**src/rtl/seq_multplr_param_if.sv**
```systemverilog
// Handshake/data bundle for seq_multplr_param: start/operands in, busy/done/product out.
interface seq_multplr_param_if #(
  parameter int WIDTH = 8
);
  logic               start;
  logic               sgn;
  logic [WIDTH-1:0]   a;
  logic [WIDTH-1:0]   b;
  logic               busy;
  logic               done;
  logic [2*WIDTH-1:0] p;

  modport master (output start, sgn, a, b, input busy, done, p);
  modport slave  (input start, sgn, a, b, output busy, done, p);
endinterface

```
**src/rtl/seq_multplr_param.sv**
```systemverilog
// Sequential shift-add multiplier (unsigned or two's-complement) with start/done handshake.
// Optional macro SEQ_MULTPLR_EARLY_DONE_EN finishes as soon as no multiplicand bits remain.
module seq_multplr_param #(
  parameter int WIDTH = 8
) (
  input  logic               clk,
  input  logic               clr_n,
  seq_multplr_param_if.slave bus
);
  localparam int PW = 2 * WIDTH;
  localparam int CW = (WIDTH > 2) ? $clog2(WIDTH) : 1;
  localparam logic [CW-1:0] LAST_CNT = CW'(WIDTH - 1);

  typedef enum logic {IDLE = 1'b0, RUN = 1'b1} state_t;

  state_t          state_q, state_d;
  logic [PW-1:0]   a_reg, acc, p_reg, t;
  logic [WIDTH-1:0] b_reg;
  logic [CW-1:0]   cnt;
  logic            sgn_reg;
  logic            done_reg;
  logic            last;
  logic            finish;

  // Partial-product step; the MSB of a signed multiplicand carries negative weight.
  always_comb begin
    // NOTE: every signal gets a default first so no path leaves it unassigned (no latch).
    t = acc;
    if (b_reg[0]) begin
      if (sgn_reg && (cnt == LAST_CNT)) t = acc - a_reg;
      else                              t = acc + a_reg;
    end
  end

`ifdef SEQ_MULTPLR_EARLY_DONE_EN
  assign last = (cnt == LAST_CNT) || ((b_reg >> 1) == '0);
`else
  assign last = (cnt == LAST_CNT);
`endif

  // State register.
  always_ff @(posedge clk or negedge clr_n) begin
    // NOTE: sequential state uses non-blocking assignments so all flops update together.
    if (!clr_n) state_q <= IDLE;
    else        state_q <= state_d;
  end

  // Next-state logic.
  always_comb begin
    state_d = state_q;
    unique case (state_q)
      IDLE:    if (bus.start) state_d = RUN;
      RUN:     if (last)      state_d = IDLE;
      default: state_d = IDLE;
    endcase
  end

  // Output decode; done itself is registered below so outputs stay input-independent.
  always_comb begin
    bus.busy = (state_q == RUN);
    finish   = (state_q == RUN) && last;
  end

  // Datapath.
  always_ff @(posedge clk or negedge clr_n) begin
    // NOTE: every register here is reset so an aborted operation leaves no stale state.
    if (!clr_n) begin
      a_reg    <= '0;
      b_reg    <= '0;
      acc      <= '0;
      cnt      <= '0;
      sgn_reg  <= 1'b0;
      p_reg    <= '0;
      done_reg <= 1'b0;
    end else begin
      done_reg <= finish;
      if (state_q == IDLE) begin
        if (bus.start) begin
          a_reg   <= {{WIDTH{bus.a[WIDTH-1] & bus.sgn}}, bus.a};
          b_reg   <= bus.b;
          sgn_reg <= bus.sgn;
          acc     <= '0;
          cnt     <= '0;
        end
      end else begin
        acc   <= t;
        a_reg <= a_reg << 1;
        b_reg <= b_reg >> 1;
        cnt   <= cnt + 1'b1;
        if (finish) p_reg <= t;
      end
    end
  end

  assign bus.done = done_reg;
  assign bus.p    = p_reg;
endmodule

```
**src/flat_wrapper.sv**
```systemverilog
// flat-port wrapper written by rule: the top's interface ports become plain ports
module seq_multplr_param_flat 
#(
  parameter int WIDTH = 8
)
  (clk, clr_n, bus_start, bus_sgn, bus_a, bus_b, bus_busy, bus_done, bus_p);
  seq_multplr_param_if #(.WIDTH(WIDTH)) bus_i ();
  input  logic clk;
  input  logic clr_n;
  input wire logic [$bits(bus_i.start)-1:0] bus_start;
  input wire logic [$bits(bus_i.sgn)-1:0] bus_sgn;
  input wire logic [$bits(bus_i.a)-1:0] bus_a;
  input wire logic [$bits(bus_i.b)-1:0] bus_b;
  output wire logic [$bits(bus_i.busy)-1:0] bus_busy;
  output wire logic [$bits(bus_i.done)-1:0] bus_done;
  output wire logic [$bits(bus_i.p)-1:0] bus_p;
  assign bus_i.start = bus_start;
  assign bus_i.sgn = bus_sgn;
  assign bus_i.a = bus_a;
  assign bus_i.b = bus_b;
  assign bus_busy = bus_i.busy;
  assign bus_done = bus_i.done;
  assign bus_p = bus_i.p;
  seq_multplr_param #(.WIDTH(WIDTH)) u_core (.clk(clk), .clr_n(clr_n), .bus(bus_i));
endmodule
```
**config.mk**
```make
export PLATFORM = ihp-sg13g2
export DESIGN_NAME = seq_multplr_param_flat
export DESIGN_NICKNAME = d
export VERILOG_FILES = /design/src/rtl/seq_multplr_param_if.sv /design/src/rtl/seq_multplr_param.sv /design/src/flat_wrapper.sv
export SDC_FILE = /design/constraint.sdc
export NUM_CORES = 1
export LEC_CHECK = 0
export BUFFER_PORTS_ARGS = -buffer_cell sg13g2_buf_2
export CAP_MARGIN = 20
export CORE_ASPECT_RATIO = 0.75
export CORE_MARGIN = 24
export CORE_UTILIZATION = 55
export CTS_CLUSTER_SIZE = 4
export DETAILED_ROUTE_END_ITERATION = 16
export PLACE_DENSITY = 0.86
export SETUP_SLACK_MARGIN = 0.02
export SLEW_MARGIN = 20
export SYNTH_ARGS = -nofsm -noshare
export SYNTH_HDL_FRONTEND = slang
export SYNTH_SLANG_ARGS = --single-unit
```
**constraint.sdc**
```tcl
create_clock -name clk -period 2.1 [get_ports clk]
set_clock_uncertainty 0.15 [all_clocks]
set_input_delay 0.21 -clock clk [delete_from_list [all_inputs] [get_ports clk]]
set_output_delay 0.21 -clock clk [all_outputs]
set_load 0.005 [all_outputs]
```
==> impl_summary.txt, run 1 <==
----------------------------------------------------
[Outcome]
  Outcome ... finished with violations
  Violations in the final reports ... fanout limit, setup timing

[Setup path]
  Crit path depth ... 17
  Launching element type of the critical path ... flop
  Buf/Inv on CP ... 5
  WP data arrival ... 2.53 ns
  Required time worst endpoint ... 2.12 ns
  Critical Path Max Stage Delay ... 0.24 ns
  Cell count of the worst reg-to-reg path ... 17
  Critical path class ... reg2reg
  Setup crit end kind ... flop
  Cell-by-cell listing of the critical path ... and4_2, buf_2, buf_8, nand4_1, nand4_1, nand3_1, and4_1, buf_1, a221oi_1, buf_2, buf_8, nand2_1, o21ai_1, or3_1, nand3_1, xnor2_1, o21ai_1
  Largest delay contributor family on the critical path ... simple AND/OR/NAND/NOR gates
  Standard cell with the maximum stage delay on the critical path ... sg13g2_and4_2
  CP max FO ... 5

[STA]
  Final count of negative-setup-slack endpoints ... 18
  Least-Margin Pin Slew ... 0.317 ns
  Final critical path time including I/O delays and setup ... 2.52 ns
  Remaining max-slew budget at the tightest pin ... 87.4%
  Post-route setup slack ... -0.416 ns
  Peak clock frequency supported by timing ... 397 MHz
  Hold Violations, Final ... 0
  Max-fanout violation count ... 1
  Slew Limit Fails ... 0
  Setup repair after global routing missed its margin ... yes
  Final period util ... 120%

[Die]
  Number of well-tap cells placed ... 0
  Area of the die ... 0.0288 sq mm
  Effective utilization at floorplan ... 56.8%
  Die X ... 188 um
  Num rows ... 27
  Area of the core ... 0.0143 sq mm
  Overall die height ... 153 um
  I/O pin count ... 38

[Final layout]
  Area growth from synthesis to layout ... 28.6%
  Antenna cell count ... 0
  Layout Utilization ... 73.0%
  Nets ... 772
  Fraction of final layout cells sized beyond drive strength 1 ... 16.5%
  Final-layout fill cell count ... 651

[Synthesis]
  Seq cells post-synth ... 62
  Mapped cell area ... 0.00809 sq mm
  Warning count from the yosys run ... 1
  Share of the synthesized area in the top cell type ... 37.5%
  Count of mapped cells out of synthesis ... 565
  Mux contribution to synthesized area ... 1.79%
  Synthesized net count ... 585
  Compound-Gate Fraction of Synth Area ... 19.8%
  Library cells used by synthesis ... 34
  Dominant cell by count in the synthesized netlist ... sg13g2_o21ai_1
  Most common library cells after synthesis ... 83 x sg13g2_o21ai_1, 77 x sg13g2_nand2_1, 62 x sg13g2_dfrbpq_1
  Combinational family with the most area after synthesis ... simple AND/OR/NAND/NOR gates
  Basic-gate share of the synthesized area counting and, or, nand and nor cells ... 23.5%
  Sequential area share after synthesis ... 37.5%
  Xor-xnor portion of the synthesized cell area ... 8.07%
  Top_reg_cell synth ... sg13g2_dfrbpq_1
  Library cell occupying the most area in the post-synthesis netlist ... sg13g2_dfrbpq_1
  Top cells by area in the synthesized netlist ... sg13g2_dfrbpq_1 38%, sg13g2_o21ai_1 9.3%, sg13g2_nand2_1 6.9%
  Avg Synthesized Cell Area ... 14.3 sq um

[CTS]
  Sinks on Clock Net ... 62
  Max Buffers Root-to-Sink ... 2
  Clock insertion delay at the later pin of the skew report ... 0.29 ns
  CTS H-Tree Depth ... 4
  Cts bufs inserted ... 17
  CTS tree ... done
  Root Buffer Master ... sg13g2_buf_8
  Clock input transition at the sequential cells of the worst setup and hold paths ... 0.03 ns

[Drt]
  Metal2 wire length ... 9150 um
  WL Metal4 ... 1250 um
  Number of DRC markers after the initial detailed-route iteration ... 365
  Number of nets still failing antenna checks after routing ... 0
  Number of vias per cell ... 6.40
  Vias ... 4895
  Routed WL per cell ... 25.2 um
  Metal3 WL post-DR ... 8880 um
  Total routed wirelength ... 19300 um
  Post-route DRC ... 0
  Count of TritonRoute iterations in the first routing pass ... 5

[Placed design]
  Detailed placer's ending HPWL ... 13800 um
  Port buffer count ... 37
  Worst slack at placement ... -0.382 ns
  Final GP Congestion ... 0.512

[Min path]
  Type of the most critical hold path ... in2reg
  Instance count along the most critical hold path ... 4

[GRT]
  Leftover overflow at the end of global routing ... 0
  Largest net degree at the start of global routing ... 17
  Via count of the first global-routing pass ... 4650
  Global-route usage over all layers ... 8.68%
  Wire length of the first global-routing pass ... 29700 um
  Number of antenna violations at the first check in global routing ... 0

[Flow run]
  Number of maximum-capacitance violations ... 0

----------------------------------------------------
-- path summary, 6_finish.rpt --
check                                start               to  slack [ns]
min                               bus_a[3]  u_core.a_reg[3]        0.01
max                          u_core.cnt[1]  u_core.bus.p[9]       -0.42
max in group asynchronous            clr_n  u_core.bus.p[5]        0.92
min reg2reg                u_core.bus.p[9]  u_core.bus.p[9]        0.13
min in group asynchronous            clr_n   u_core.acc[11]        0.35
max reg2reg                  u_core.cnt[1]  u_core.bus.p[9]       -0.42
-- tightest hold or removal path, cell delays in order --
cell and delay, ns:
sg13g2_buf_2 0.06, sg13g2_and2_1 0.06, sg13g2_a21oi_1 0.04, sg13g2_o21ai_1 0.05
-- metal layers --
metal   track usage (%)  share of wire (%)  vias up
Metal5                0              0.088        -
Metal4            0.525                6.5        4
Metal3             14.4                 46      242
Metal2             20.6                 47     2253
Metal1                -                  -     2396
-- cell usage in the layout, fill, tap and decap left out, drive strengths merged --
master,instances
xor2,9
o21ai,83
and4,3
nand4,17
mux2,8
a22oi,8
dlygate4sd3,5
nor3,7
and3,3
nor2,27
nand3b,5
and2,21
a21o,11
or4,2
buf,246
xnor2,36
nand2,78
a221oi,9
or2,1
nand2b,3
a21oi,52
nor4,8
nor2b,3
nand3,26
dfrbpq,62
or3,5
inv,27
-- through the flow --
stage	setup TNS [ns]	hold slack (ns)	cell area (sq um)	std cells
finish	-6.22	0.0142	10400	765
detailed placement	-3.44	0.126	8920	693
global placement	-1.53	0.121	8920	693
global route	-8.95	0.000509	10400	765
floorplan	-1.10	0.118	8110	565
CTS	-2.93	0.00487	10100	747
-- logic make-up (layout without fill, tap and decap cells) --
family                    after synthesis  count (layout)
AOI/OAI and AO/OA                     163             163
xor gates and xnor gates               45              45
buffers and inverters                  78             278
DFF                                    62              62
muxes                                   8               8
and+or+nand+nor                       209             209
-- cell type report --
class,instances,area [sq um],area share (%)
flip-flops and latches,62,3040,29.2
inverters,25,136,1.31
multi-input cells,425,4400,42.3
clock inverters,2,10.9,0.105
repair buffers,221,1980,19.0
clock buffers,30,844,8.11
-- repair_timing --
| item | 4_1_cts | 5_1_grt |
|---|---|---|
| setup buffers | 18 | 21 |
| gates resized for setup | 20 | 35 |
| setup endpoints to repair | 18 | 22 |
| endpoints found under the hold margin | 6 | 0 |
| hold buffers | 5 | 0 |
| pin swaps | 29 | 50 |
Power of run 1 is not shown: default switching activity piles up to over one toggle a cycle in this logic, so the estimate is an artifact.
==> run 2, diff against run 1 <==
- CORE_ASPECT_RATIO: 0.75 -> default
==> impl_summary.txt, run 2 (synthesized netlist as in run 1, its figures left out) <==
----------------------------------------------------
[STA]
  Peak clock frequency supported by timing ... 411 MHz
  Final count of negative-setup-slack endpoints ... 22
  Slew Limit Fails ... 0
  Least-Margin Pin Slew ... 0.421 ns
  Setup repair after global routing missed its margin ... yes
  Remaining max-slew budget at the tightest pin ... 83.2%
  Final critical path time including I/O delays and setup ... 2.43 ns
  Hold Violations, Final ... 0
  Post-route setup slack ... -0.333 ns
  Final period util ... 116%
  Max-fanout violation count ... 1

[GRT]
  Number of antenna violations at the first check in global routing ... 0
  Largest net degree at the start of global routing ... 17
  Global-route usage over all layers ... 8.15%
  Via count of the first global-routing pass ... 4456
  Leftover overflow at the end of global routing ... 0
  Wire length of the first global-routing pass ... 27400 um

[Final layout]
  Nets ... 766
  Area growth from synthesis to layout ... 23.4%
  Final-layout fill cell count ... 640
  Commonest cells after routing, fill and taps aside ... 141 x sg13g2_buf_1, 83 x sg13g2_o21ai_1, 73 x sg13g2_nand2_1
  Antenna cell count ... 0
  Most frequent standard cell in the layout excluding fill and tap cells ... sg13g2_buf_1
  Post-route non-filler standard cell count ... 759
  Final design instance area without fill ... 0.00999 sq mm
  Fraction of final layout cells sized beyond drive strength 1 ... 15.3%

[Placed design]
  Detailed placer's ending HPWL ... 12800 um
  Final GP Congestion ... 0.506
  Number of placed instances with taps included ... 687
  Port buffer count ... 37
  Post-DP Area ... 0.00886 sq mm
  Worst slack at placement ... -0.431 ns

[Setup path]
  Critical path class ... reg2reg
  Cell-by-cell listing of the critical path ... and4_2, buf_1, o21ai_1, nand2_1, nand3_1, and4_1, a221oi_1, buf_2, nor4_2, nor4_2, a21o_1, nand4_1, mux2_1, o21ai_1
  Critical Path Max Stage Delay ... 0.27 ns
  Standard cell with the maximum stage delay on the critical path ... sg13g2_and4_2
  Required time worst endpoint ... 2.15 ns
  WP data arrival ... 2.49 ns
  Largest delay contributor family on the critical path ... simple AND/OR/NAND/NOR gates
  Reg-to-Reg Start ... u_core.sgn_reg
  Setup crit end kind ... flop
  Worst setup path start ... u_core.sgn_reg
  Buf/Inv on CP ... 2
  CP max FO ... 7
  Launching element type of the critical path ... flop

[CTS]
  Max Buffers Root-to-Sink ... 2
  CTS H-Tree Depth ... 4
  Cts bufs inserted ... 17
  CTS tree ... done
  Clock insertion delay at the later pin of the skew report ... 0.34 ns
  Root Buffer Master ... sg13g2_buf_4
  Clock input transition at the sequential cells of the worst setup and hold paths ... 0.03 ns
  Sinks on Clock Net ... 62

[Drt]
  Routed WL per cell ... 22.9 um
  Total routed wirelength ... 17400 um
  Post-route DRC ... 0
  Number of vias per cell ... 6.22
  Number of nets still failing antenna checks after routing ... 0
  Vias ... 4719
  Count of TritonRoute iterations in the first routing pass ... 5
  Number of DRC markers after the initial detailed-route iteration ... 335

[Die]
  Effective utilization at floorplan ... 57.1%
  Overall die height ... 169 um
  Num rows ... 31
  Number of well-tap cells placed ... 0
  Die X ... 169 um
  Area of the core ... 0.0142 sq mm
  I/O pin count ... 38
  Area of the die ... 0.0287 sq mm

[Min path]
  Type of the most critical hold path ... in2reg
  Worst hold start ... bus_start

[Flow run]
  Number of maximum-capacitance violations ... 0

[Outcome]
  Outcome ... finished with violations
  Violations in the final reports ... fanout limit, setup timing

----------------------------------------------------
run 2: area by class of cell:
class	instances	area, sq um	area share [%]
sequential	62	3040	30.5
inverter	25	136	1.36
multi-input combinational	425	4350	43.6
timing repair buffer	215	1960	19.6
clock inverter	2	10.9	0.109
clock buffer	30	486	4.87
run 2: worst register-to-register path: stages, from the launching register on:
cell and delay, ns:
sg13g2_dfrbpq_2 0.19, sg13g2_and4_2 0.27, sg13g2_buf_1 0.10, sg13g2_o21ai_1 0.15, sg13g2_nand2_1 0.08, sg13g2_nand3_1 0.11
sg13g2_and4_1 0.14, sg13g2_a221oi_1 0.15, sg13g2_buf_2 0.13, sg13g2_nor4_2 0.05, sg13g2_nor4_2 0.26, sg13g2_a21o_1 0.13
sg13g2_nand4_1 0.16, sg13g2_mux2_1 0.16, sg13g2_o21ai_1 0.08
run 2: path summary, 6_finish.rpt:
check	end	slack (ns)	cells past startpoint
max	u_core.acc[14]	-0.33	14
min	u_core.acc[14]	0.02	3
max reg2reg	u_core.acc[14]	-0.33	14
min reg2reg	u_core.bus.p[7]	0.13	2
max in group asynchronous	u_core.b_reg[2]	0.91	4
min in group asynchronous	u_core.acc[3]	0.33	2
run 2: routing by layer:
metal / wire [um] / vias up / part of all wire [%] / track usage [%]
Metal1: - / 2375 / - / -
Metal2: 8890 / 2123 / 51 / 21.3
Metal4: 1100 / 2 / 6.4 / 0.314
Metal3: 7350 / 219 / 42 / 12.1
Metal5: 15 / - / 0.086 / 0
run 2: timing repair:
item	CTS	global route
gates cloned	0	0
setup buffers	16	15
hold buffers	16	0
hold endpoints to repair	18	0
gates resized for setup	11	29
pin swaps	25	31
endpoints found under the setup margin	22	22
run 2: through the flow:
step / TNS [ns] / utilization (%) / hold slack [ns]
finish: -4.44 / 70.5 / 0.0194
global route: -7.26 / 70.5 / 0.00738
CTS: -2.98 / 69.1 / 0.00947
detailed placement: -4.08 / 62.5 / 0.125
global placement: -1.83 / 62.5 / 0.120
floorplan: -1.10 / - / 0.118
Power of run 2 is left out for the same reason.
